===== config.mk =====
export PLATFORM = asap7
export DESIGN_NAME = big_alu
export DESIGN_NICKNAME = d
export VERILOG_FILES = /design/src/rtl/big_alu.sv
export SDC_FILE = /design/constraint.sdc
export NUM_CORES = 1
export LEC_CHECK = 0
export BUFFER_PORTS_ARGS = -buffer_cell BUFx2_ASAP7_75t_R
export CAP_MARGIN = 10
export CORE_MARGIN = 2
export CORE_UTILIZATION = 60
export CORNER = WC
export CTS_CLUSTER_SIZE = 24
export DETAILED_ROUTE_END_ITERATION = 16
export GPL_ROUTABILITY_DRIVEN = 0
export PLACE_DENSITY = 0.78
export REMOVE_ABC_BUFFERS = 1
export SLEW_MARGIN = 5
export SYNTH_ARGS = -nofsm -noshare
export SYNTH_HDL_FRONTEND = slang
export SYNTH_SLANG_ARGS = --single-unit

===== constraint.sdc =====
# times in ps, capacitances in fF
create_clock -name clk -period 2410 [get_ports clk]
set_input_delay 482 -clock clk [delete_from_list [all_inputs] [get_ports clk]]
set_output_delay 482 -clock clk [all_outputs]
set_load 10 [all_outputs]

===== src/rtl/big_alu.sv =====
// 32-bit execute-stage ALU: combinational logic/arith/shift results, plus a
// sequential 32-iteration shift-add unsigned multiplier feeding HI/LO (33-edge latency, no backpressure).
module big_alu (
    input  logic [31:0] a,
    input  logic [31:0] b,
    input  logic [5:0]  signal,
    output logic [31:0] result,
    input  logic        reset,
    input  logic        clk
);

    localparam logic [5:0] OP_SLL   = 6'd0;
    localparam logic [5:0] OP_SRL   = 6'd2;
    localparam logic [5:0] OP_MULTU = 6'd25;
    localparam logic [5:0] OP_ADD   = 6'd32;
    localparam logic [5:0] OP_SUB   = 6'd34;
    localparam logic [5:0] OP_AND   = 6'd36;
    localparam logic [5:0] OP_OR    = 6'd37;
    localparam logic [5:0] OP_SLT   = 6'd42;
    localparam logic [5:0] OP_LO    = 6'd60;
    localparam logic [5:0] OP_HI    = 6'd61;

    typedef enum logic [1:0] {
        IDLE = 2'd0,
        RUN  = 2'd1,
        DONE = 2'd2
    } state_t;

    state_t      state_q, state_d;
    logic [31:0] mcand_q, mcand_d;
    logic [63:0] prod_q,  prod_d;
    logic [4:0]  cnt_q,   cnt_d;
    logic [31:0] hi_q,    hi_d;
    logic [31:0] lo_q,    lo_d;

    logic        is_mult;
    logic [32:0] add_sum;
    logic [63:0] step_prod;

    assign is_mult = (signal == OP_MULTU);

    always_comb begin
        result = 32'd0;
        case (signal)
            OP_AND:  result = a & b;
            OP_OR:   result = a | b;
            OP_ADD:  result = a + b;
            OP_SUB:  result = a - b;
            OP_SLT:  result = {31'd0, ($signed(a) < $signed(b))};
            OP_SLL:  result = a << b[4:0];
            OP_SRL:  result = a >> b[4:0];
            OP_HI:   result = hi_q;
            OP_LO:   result = lo_q;
            default: result = 32'd0;
        endcase
    end

    always_comb begin
        state_d   = state_q;
        mcand_d   = mcand_q;
        prod_d    = prod_q;
        cnt_d     = cnt_q;
        hi_d      = hi_q;
        lo_d      = lo_q;
        // Carry out of the upper-half add is shifted back in as the new MSB.
        add_sum   = {1'b0, prod_q[63:32]} + (prod_q[0] ? {1'b0, mcand_q} : 33'd0);
        step_prod = {add_sum, prod_q[31:1]};
        case (state_q)
            IDLE: begin
                if (is_mult) begin
                    mcand_d = a;
                    prod_d  = {32'd0, b};
                    cnt_d   = 5'd0;
                    state_d = RUN;
                end
            end
            RUN: begin
                if (!is_mult) begin
                    state_d = IDLE;
                end else begin
                    prod_d = step_prod;
                    cnt_d  = cnt_q + 5'd1;
                    if (cnt_q == 5'd31) begin
                        hi_d    = step_prod[63:32];
                        lo_d    = step_prod[31:0];
                        state_d = DONE;
                    end
                end
            end
            DONE: begin
                if (!is_mult) begin
                    state_d = IDLE;
                end
            end
            default: state_d = IDLE;
        endcase
    end

    always_ff @(posedge clk) begin
        if (reset) begin
            state_q <= IDLE;
            mcand_q <= 32'd0;
            prod_q  <= 64'd0;
            cnt_q   <= 5'd0;
            hi_q    <= 32'd0;
            lo_q    <= 32'd0;
        end else begin
            state_q <= state_d;
            mcand_q <= mcand_d;
            prod_q  <= prod_d;
            cnt_q   <= cnt_d;
            hi_q    <= hi_d;
            lo_q    <= lo_d;
        end
    end

endmodule


==> impl_metrics.csv, run 1 <==
group,metric,value,unit
setup_path,slowest_delay,134,ps
sta,max_freq,0.504,GHz
yosys,syn_area,283,um^2
global_route,overflow,0,
drt,drt_iter0_markers,1018,
sta,clock_skew,11.8,ps
min_path,holdPathStages,1,
power_and_ir_drop,p_leak,3680,nW
global_route,grt_pass1_vias,20200,
drt,route.detailed.wl_per_inst,2.98,um
clock_network,numCtsBuffers,17,
yosys,synth.distinct_cells,46,
yosys,synth_async_sr_flop_share,0,%
clock_network,clkSlewWorstSetupHoldPaths,21,ps
clock_network,htreeDepth,4,
sta,final_hold_viol_count,0,
setup_path,worstRegToRegCells,11,
drt,vias,23500,
clock_network,post-cts-setup-buffer-count,0,
flow_run,maxCapViolCount,0,
drt,via_per_inst,9.26,
die,io_pins,104,
die,fp.dieH,25.7,um
finish,multi_input_area,202,um^2
global_route,grt_max_degree,87,
die,dieArea,661,um^2
setup_path,cp-start-kind,"primary input",
sta,grt_setup_unrepaired,"false",
sta,setup_tns,0,ps
global_route,grt_pass1_wl,11.2,mm
sta,fin_crit_sh,82.3,%
setup_path,cp.arrival,1501,ps
setup_path,crit_path_end_kind,"primary output",
yosys,ys_seq_area_share,17.2,%
setup_path,crit_top_cell,"AO221x1",
finish,fill_cells,2393,
die,die_w,25.7,um
status,status,"complete, no violations",
setup_path,path_class,"primary input to primary output",
power_and_ir_drop,irDropWorstVdd,0.600,mV
sta,hold_ws,90.5,ps
yosys,syn_inst,2529,
finish,drive_above_1_share,41.4,%
clock_network,clock_path_buffers,2,
placed_design,io_buffers,103,
global_route,grt_use_total,12.9,%
clock_network,insertion_delay,118,ps
sta,min_period,1983,ps
clock_network,hold_buffers,0,
finish,diodes,0,
finish,syn_to_final_growth,0.304,%
clock_network,clkSinkCount,167,
finish,stdcell_area,283,um^2
yosys,synth_top_cell_by_area,"DFFHQNx1",
yosys,synth_common_cells,"AO21x1 (332), BUFx2 (285), OA211x2 (213)",
setup_path,cp_cell_sequence,"BUFx3 > INVx2 > AO22x1 > AO32x1 > AO21x1 > AO221x1 > AO221x1 > AO221x1 > AO221x1 > AND3x1 > NOR2x1 > MAJx2 > FAx1 > OR3x1 > OR4x1 > OA21x2 > OAI21x1 > AO21x1 > OR3x1 > BUFx2",
min_path,hp-class,"flip-flop to flip-flop",
placed_design,dp_cells,2508,
clock_network,cts_tree,"done",
yosys,synth.most_common_cell,"AO21x1",
yosys,yosys.area.top_type_share,17.2,%
power_and_ir_drop,power_density,736,mW/mm^2
drt,wl_m4,1.16,mm
yosys,syn_area_per_cell,0.112,um^2
drt,antenna_left,0,
drt,dr.pass1.iters,4,
placed_design,dpl_cell_area,274,um^2
setup_path,critPathRequiredTime,1928,ps
sta,maxSlewViolCount,0,
yosys,synth_ff_type,"DFFHQNx1",
sta,setup_violations,0,
finish,layout.area.seq,48.7,um^2
yosys,ys_ff_latch,167,
yosys,ys_warn_count,1,
drt,drc_errors,0,
drt,wl,7.58,mm
die,rows,79,
setup_path,reg2reg_slack,1499,ps
die,start_util,61.3,%
finish,nets,2447,
setup_path,cpMaxStageDelayCell,"INVx2",
clock_network,cts_resized,0,
placed_design,hpwl,5.81,mm
die,core,461,um^2
yosys,synthTopCellsByArea,"DFFHQNx1 (17%), AO21x1 (10%), OA211x2 (8.8%), BUFx2 (7.4%), XNOR2x2 (6.0%)",
sta,worst_pin_slew,268,ps
finish,fin_cells,2542,
drt,wl_m2,2.48,mm
drt,dr_wl_m3,3.62,mm
sta,slew_headroom,16.2,%
setup_path,cp_max_fo,40,
clock_network,cts_root_buf,"BUFx8",
-- area by class of cell --
class	instances	share of cell area, %
tap	158	1.63
inverter	186	2.92
timing repair buffer	136	3.65
sequential	167	17.2
clock inverter	12	1.06
clock buffer	20	2.25
multi-input combinational	1863	71.3
-- cells by family (layout without fill, tap and decap cells) --
logic type      after synthesis  in the layout  share of synthesized area [%]
compound gates              918            918                           36.8
simple gates                729            729                           23.0
buf+inv                     499            354                           11.3
flops                       167            167                           17.2
xor+xnor                    144            144                           8.22
fa+ha+maj                    72             72                           3.45
-- sequential cells by signal, summed over array words and instances, names as in the netlist --
register / cells
prod_q: 64
hi_q: 32
lo_q: 32
mcand_q: 32
cnt_q: 5
state_q: 2
-- metrics by stage --
stage          util [%]  power, mW  setup slack [ps]
6_report           61.5      0.209               427
5_1_grt            61.5      0.213               404
4_1_cts            61.5      0.208               431
3_5_place_dp       59.4      0.130               433
3_3_place_gp       59.4      0.129               442
2_1_floorplan         -      0.115               480
-- worst max-delay path, delay by kind of cell --
kind	cells	cell delay, ps
AND/OR/NAND/NOR	5	188
AO/OA/AOI/OAI	10	472
adder cells (fa/ha/maj)	2	80
buffers and inverters	3	269
-- metal layers --
layer,part of all wire (%),up-vias,global-route usage (%)
M1,-,8542,-
M5,4.2,0,3.83
M2,33,12700,30.2
M3,48,2085,25.8
M7,0,-,0
M6,0,0,0
M4,15,216,3.05
-- path summary, 6_finish.rpt --
| kind | from | endpoint |
|---|---|---|
| worst max-delay path | b[3] | result[0] |
| worst min-delay path | prod_q[25]$_SDFFE_PP0P_ | prod_q[25]$_SDFFE_PP0P_ |
| worst max register to register | prod_q[0]$_SDFFE_PP0P_ | hi_q[27]$_SDFFE_PP0P_ |
| worst min register to register | prod_q[25]$_SDFFE_PP0P_ | prod_q[25]$_SDFFE_PP0P_ |
-- power by group --
part           internal (mW)  switching (mW)
Sequential            0.0653        0.000573
Clock                 0.0480          0.0313
Combinational         0.0266          0.0331
-- cell usage in the layout (no fill, tap or decap), types with 41 or more instances in the layout --
cell,count
OA21x2,96
XNOR2x2,105
BUFx2,124
OAI22x1,42
MAJx2,68
DFFHQNx1,165
OR3x1,93
NOR2x1,144
AO21x1,332
OAI21x1,41
INVx1,178
AOI211x1,41
NAND2x1,153
OA211x2,213
OR2x2,82
AND2x2,156
AND3x1,41
(Power assumes the default switching activity.)
==> run 2, diff against run 1 <==
--- a/config.mk
+++ b/config.mk
@@ -5,6 +5,7 @@
 export SDC_FILE = /design/constraint.sdc
 export NUM_CORES = 1
 export LEC_CHECK = 0
+export ABC_AREA = 1
 export BUFFER_PORTS_ARGS = -buffer_cell BUFx2_ASAP7_75t_R
 export CAP_MARGIN = 10
 export CORE_MARGIN = 2
==> constraint.sdc (replaced) <==
# times in ps, capacitances in fF
create_clock -name clk -period 1930 [get_ports clk]
set_input_delay 386 -clock clk [delete_from_list [all_inputs] [get_ports clk]]
set_output_delay 386 -clock clk [all_outputs]
set_load 10 [all_outputs]
==> run 2 against run 1 <==
Non-clock buffer count decreased by 2. Design area increased by 17%. Synthesized cell count increased by 21%.
==> impl_metrics.csv, run 2 <==
group,metric,value,unit
global_route,grt_max_degree,63,
min_path,hp-start,"lo_q[21]$_SDFFE_PP0P_",
yosys,synth_top_cell_by_area,"DFFHQNx1",
yosys,ys_warn_count,1,
global_route,overflow,0,
yosys,syn_inst,3068,
min_path,holdPathStages,1,
sta,max_freq,0.624,GHz
yosys,ys_ff_latch,167,
setup_path,cpMaxStageDelayCell,"INVx4",
clock_network,hold_buffers,0,
setup_path,cp-start-kind,"primary input",
die,dieArea,745,um^2
yosys,synth.distinct_cells,42,
drt,wl,9.20,mm
finish,largest_reg_flops,64,
setup_path,path_class,"primary input to primary output",
sta,maxSlewViolCount,0,
clock_network,cts_resized,0,
setup_path,crit_path_end_kind,"primary output",
setup_path,cp_max_fo,34,
setup_path,rr_startpoint,"prod_q[0]$_SDFFE_PP0P_",
finish,layout_commonest_cell,"AOI21x1",
sta,setup_violations,0,
finish,multi_input_area,244,um^2
global_route,grt_use_total,14.7,%
status,status,"complete, no violations",
drt,antenna_left,0,
setup_path,reg2reg_slack,1072,ps
power_and_ir_drop,p_leak,4050,nW
finish,drive_above_1_share,22.1,%
global_route,grt_pass1_wl,13.5,mm
sta,fin_crit_sh,83.1,%
clock_network,post-cts-setup-buffer-count,0,
sta,final_hold_viol_count,0,
min_path,hold_end,"lo_q[21]$_SDFFE_PP0P_",
drt,route.detailed.wl_per_inst,2.89,um
min_path,hp-class,"flip-flop to flip-flop",
sta,grt_setup_unrepaired,"false",
global_route,grt_pass1_vias,24200,
power_and_ir_drop,power_density,803,mW/mm^2
setup_path,rr_endpoint,"prod_q[46]$_SDFFE_PP0P_",
clock_network,insertion_delay,119,ps
sta,slew_headroom,13.7,%
finish,nets,3081,
die,fp.dieH,27.3,um
die,rows,85,
yosys,synth_async_sr_flop_share,0,%
yosys,synth_ff_type,"DFFHQNx1",
clock_network,cts_root_buf,"BUFx8",
setup_path,cp_top_family,"simple AND/OR/NAND/NOR gates",
drt,drc_errors,0,
drt,vias,26700,
setup_path,worstRegToRegCells,10,
setup_path,cp.arrival,1218,ps
drt,via_per_inst,8.39,
placed_design,hpwl,7.59,mm
clock_network,clkSinkCount,167,
placed_design,dp_cells,3156,
clock_network,numCtsBuffers,17,
finish,fin_cells,3188,
finish,mostFrequentLayoutCells,"AOI21x1 (402), NAND2x1 (376), INVx1 (344)",
clock_network,clock_path_buffers,2,
clock_network,cts_tree,"done",
yosys,synth.most_common_cell,"AOI21x1",
yosys,yosys.area.top_type_share,14.9,%
setup_path,critPathRequiredTime,1544,ps
finish,syn_to_final_growth,1.87,%
finish,layout.area.seq,48.7,um^2
die,core,533,um^2
drt,dr.pass1.iters,4,
sta,clock_skew,9.92,ps
finish,regMostFlops,"prod_q",
yosys,syn_area_per_cell,0.106,um^2
clock_network,htreeDepth,4,
setup_path,path_buf_inv,4,
setup_path,slowest_delay,107,ps
placed_design,io_buffers,103,
drt,drt_iter0_markers,527,
clock_network,clkSlewWorstSetupHoldPaths,20,ps
power_and_ir_drop,irDropWorstVdd,0.664,mV
yosys,syn_area,326,um^2
flow_run,maxCapViolCount,0,
yosys,synth_common_cells,"AOI21x1 (402), NAND2x1 (376), INVx1 (349)",
sta,setup_tns,0,ps
sta,min_period,1604,ps
yosys,synthTopCellsByArea,"DFFHQNx1 (15%), AOI21x1 (14%), NAND2x1 (10%), OAI21x1 (9.3%), NOR2x1 (8.7%)",
finish,stdcell_area,332,um^2
die,start_util,61.1,%
setup_path,cp_cell_sequence,"BUFx3 > INVx4 > NAND2x1 > NAND2x2 > AND2x2 > AND2x2 > AOI21x1 > OAI21x1 > AOI21x1 > OA21x2 > FAx1 > INVx1 > AND5x1 > AO221x1 > NOR2x1 > NAND3x1 > BUFx2",
die,die_w,27.3,um
finish,fill_cells,2883,
placed_design,dpl_cell_area,324,um^2
yosys,ys_seq_area_share,14.9,%
finish,diodes,0,
sta,worst_pin_slew,276,ps
die,io_pins,104,
-- run 2: changes by cell type in the layout (fill, tap and decap cells not counted), sizes merged, moves of 42 or more --
cell   delta
OAI21   +218
MAJ      -64
OA211   -141
AO21     -59
XOR2     +42
NAND2   +237
OR3      -75
XNOR2   -100
INV     +189
OR2      -56
NOR2    +217
AOI21   +372
-- run 2: worst reg2reg max path: cells and delay by family, from the launching register on --
family / cells / stage delay [ps]
AO/OA/AOI/OAI: 4 / 184
AND/OR/NAND/NOR: 3 / 151
flip-flops: 1 / 185
buffers and inverters: 1 / 172
XOR/XNOR: 2 / 141
-- run 2: power breakdown --
group,internal (mW),switching (mW)
clock network,0.0608,0.0372
logic,0.0278,0.0545
registers,0.0816,0.000542
total,0.170,0.0923
-- run 2: worst max path at each step --
stage,from,end,slack [ps],depth (start not counted)
after floorplan,b[2],result[31],313,13
after global placement,b[3],result[0],351,17
after detailed placement,b[3],result[0],349,17
after CTS,b[3],result[0],344,17
after global routing,b[3],result[0],313,17
final,b[3],result[0],326,17
-- run 2: kinds of logic (layout without fill, tap and decap cells) --
group	Yosys count	in the layout	synth area share, %
buffers and inverters	587	537	10.3
xor gates and xnor gates	86	86	4.24
AOI/OAI and AO/OA	1142	1142	38.8
and+or+nand+nor	1078	1078	31.4
adders and majority gates	8	8	0.412
DFF	167	167	14.9
-- run 2: area by class of cell --
class                   count  area share, %
clock inverters             9          0.334
flip-flops and latches    167           14.7
well taps                 170           1.49
clock buffers              23           2.03
multi-input cells        2314           73.4
repair buffers            134           2.99
inverters                 371           5.06
-- run 2: stage by stage --
| stage | utilization (%) | total power, mW | worst slack, ps | hold slack, ps |
|---|---|---|---|---|
| after floorplan | - | 0.152 | 313 | 74.5 |
| after global placement | 60.8 | 0.168 | 351 | 77.0 |
| after detailed placement | 60.8 | 0.169 | 349 | 78.4 |
| after CTS | 62.3 | 0.265 | 344 | 78.6 |
| after global routing | 62.3 | 0.272 | 313 | 80.3 |
| final | 62.3 | 0.267 | 326 | 78.1 |
-- run 2: routing by layer --
layer | up-vias | GRT usage, % | wire length, um | share of wire, %
M7 | - | 0.159 | 10 | 0.11
M6 | 4 | 0.0332 | 13 | 0.14
M5 | 6 | 4.24 | 404 | 4.4
M4 | 266 | 5.56 | 1480 | 16
M3 | 2133 | 30.6 | 4560 | 50
M2 | 14400 | 30.6 | 2730 | 30
M1 | 9941 | - | - | -
==> run 3, diff against run 2 <==
==> constraint.sdc (replaced) <==
# times in ps, capacitances in fF
create_clock -name clk -period 1570 [get_ports clk]
set_input_delay 314 -clock clk [delete_from_list [all_inputs] [get_ports clk]]
set_output_delay 314 -clock clk [all_outputs]
set_load 10 [all_outputs]
==> run 3 against run 2 <==
Sequential share of layout area about the same. Clock skew up 1.2 ps. Critical path type unchanged. Largest cell class unchanged. Register-to-register slack worse by 360 ps.
==> impl_metrics.csv, run 3 (same netlist as run 2, synthesis figures left out) <==
group,metric,value,unit
die,rows,85,
die,fp.dieH,27.3,um
clock_network,post-cts-setup-buffer-count,0,
clock_network,hold_buffers,0,
sta,worst_pin_slew,272,ps
clock_network,clkSlewWorstSetupHoldPaths,20,ps
sta,clock_skew,11.1,ps
setup_path,critPathRequiredTime,1256,ps
clock_network,insertion_delay,119,ps
setup_path,cp-start-kind,"primary input",
sta,maxSlewViolCount,0,
drt,drc_errors,0,
finish,stdcell_area,332,um^2
power_and_ir_drop,power_density,990,mW/mm^2
die,core,533,um^2
sta,setup_tns,0,ps
sta,max_freq,0.715,GHz
clock_network,numCtsBuffers,17,
setup_path,cp.arrival,1084,ps
clock_network,clkSinkCount,167,
clock_network,cts_root_buf,"BUFx8",
finish,largest_reg_flops,64,
setup_path,rr_startpoint,"prod_q[0]$_SDFFE_PP0P_",
sta,fin_crit_sh,89.0,%
clock_network,cts_tree,"done",
drt,wl,9.27,mm
drt,via_per_inst,8.49,
global_route,grt_max_degree,63,
placed_design,dp_cells,3155,
sta,final_hold_viol_count,0,
clock_network,clock_path_buffers,2,
drt,vias,27000,
placed_design,dpl_cell_area,324,um^2
min_path,hp-start,"lo_q[8]$_SDFFE_PP0P_",
setup_path,crit_path_start,"b[1]",
drt,wl_m4,1.45,mm
drt,drt_iter0_markers,469,
power_and_ir_drop,total_power,0.329,mW
finish,fin_cells,3186,
finish,syn_to_final_growth,1.92,%
status,status,"complete, no violations",
finish,nets,3080,
global_route,grt_pass1_wl,13.6,mm
die,dieArea,745,um^2
finish,layout_commonest_cell,"AOI21x1",
setup_path,cp_max_fo,36,
min_path,hp-class,"flip-flop to flip-flop",
die,io_pins,104,
sta,setup_violations,0,
finish,diodes,0,
placed_design,hpwl,7.60,mm
clock_network,htreeDepth,4,
setup_path,crit_path_end_kind,"primary output",
drt,dr.pass1.iters,4,
sta,hold_ws,77.7,ps
sta,grt_setup_unrepaired,"false",
sta,slew_headroom,15.1,%
global_route,grt_pass1_vias,24000,
finish,regMostFlops,"prod_q",
drt,wl_m2,2.78,mm
drt,antenna_left,0,
clock_network,cts_resized,0,
die,start_util,61.1,%
drt,routed.top_layer,"M7",
finish,mostFrequentLayoutCells,"AOI21x1 (402), NAND2x1 (376), INVx1 (344)",
setup_path,path_class,"primary input to primary output",
power_and_ir_drop,p_leak,4060,nW
global_route,grt_use_total,14.7,%
placed_design,io_buffers,103,
drt,dr_wl_m3,4.59,mm
die,die_w,27.3,um
power_and_ir_drop,irDropWorstVdd,0.743,mV
finish,drive_above_1_share,22.1,%
sta,min_period,1398,ps
drt,route.detailed.wl_per_inst,2.91,um
flow_run,maxCapViolCount,0,
global_route,overflow,0,
-- run 3: layer usage --
| metal | GRT usage [%] | vias to the layer above |
|---|---|---|
| M6 | 0 | 2 |
| M3 | 30.8 | 2283 |
| M1 | - | 9937 |
| M2 | 31.3 | 14500 |
| M5 | 4.34 | 10 |
| M7 | 0.0679 | - |
| M4 | 4.74 | 287 |
-- run 3: through the flow --
stage               utilization, %  setup WS [ps]
finish                        62.3            172
global route                  62.3            157
CTS                           62.3            198
detailed placement            60.8            197
global placement              60.8            203
floorplan                        -           96.7
-- run 3: where the power goes --
| part | switching [mW] | internal [mW] |
|---|---|---|
| sequential | 0.000669 | 0.100 |
| combinational | 0.0675 | 0.0343 |
| clock | 0.0455 | 0.0764 |
-- run 3: area by class of cell --
| class | count | area, um^2 |
|---|---|---|
| Inverter | 371 | 16.8 |
| Tap cell | 170 | 4.96 |
| Sequential cell | 167 | 48.7 |
| Timing Repair Buffer | 133 | 9.97 |
| Multi-Input combinational cell | 2314 | 244 |
| Clock buffer | 22 | 6.81 |
| Fill cell | 2845 | 201 |
| Clock inverter | 9 | 1.12 |
-- run 3: worst paths after layout --
check / to / slack, ps / cells after the start
max reg2reg: prod_q[46]$_SDFFE_PP0P_ / 715 / 10
min: lo_q[8]$_SDFFE_PP0P_ / 78 / 1
min reg2reg: lo_q[8]$_SDFFE_PP0P_ / 78 / 1
max: result[0] / 172 / 16
-- run 3: critical path, cell delays in order --
cell     delay (ps)
BUFx3            89
INVx4           103
NAND2x1          51
OAI21x1          27
AO21x1           55
AOI21x1          40
OAI21x1          34
AOI21x1          34
OA21x2           51
FAx1             34
INVx1            22
AND5x1           55
AO221x1          35
NOR2x1           24
NAND3x1          22
BUFx2            64
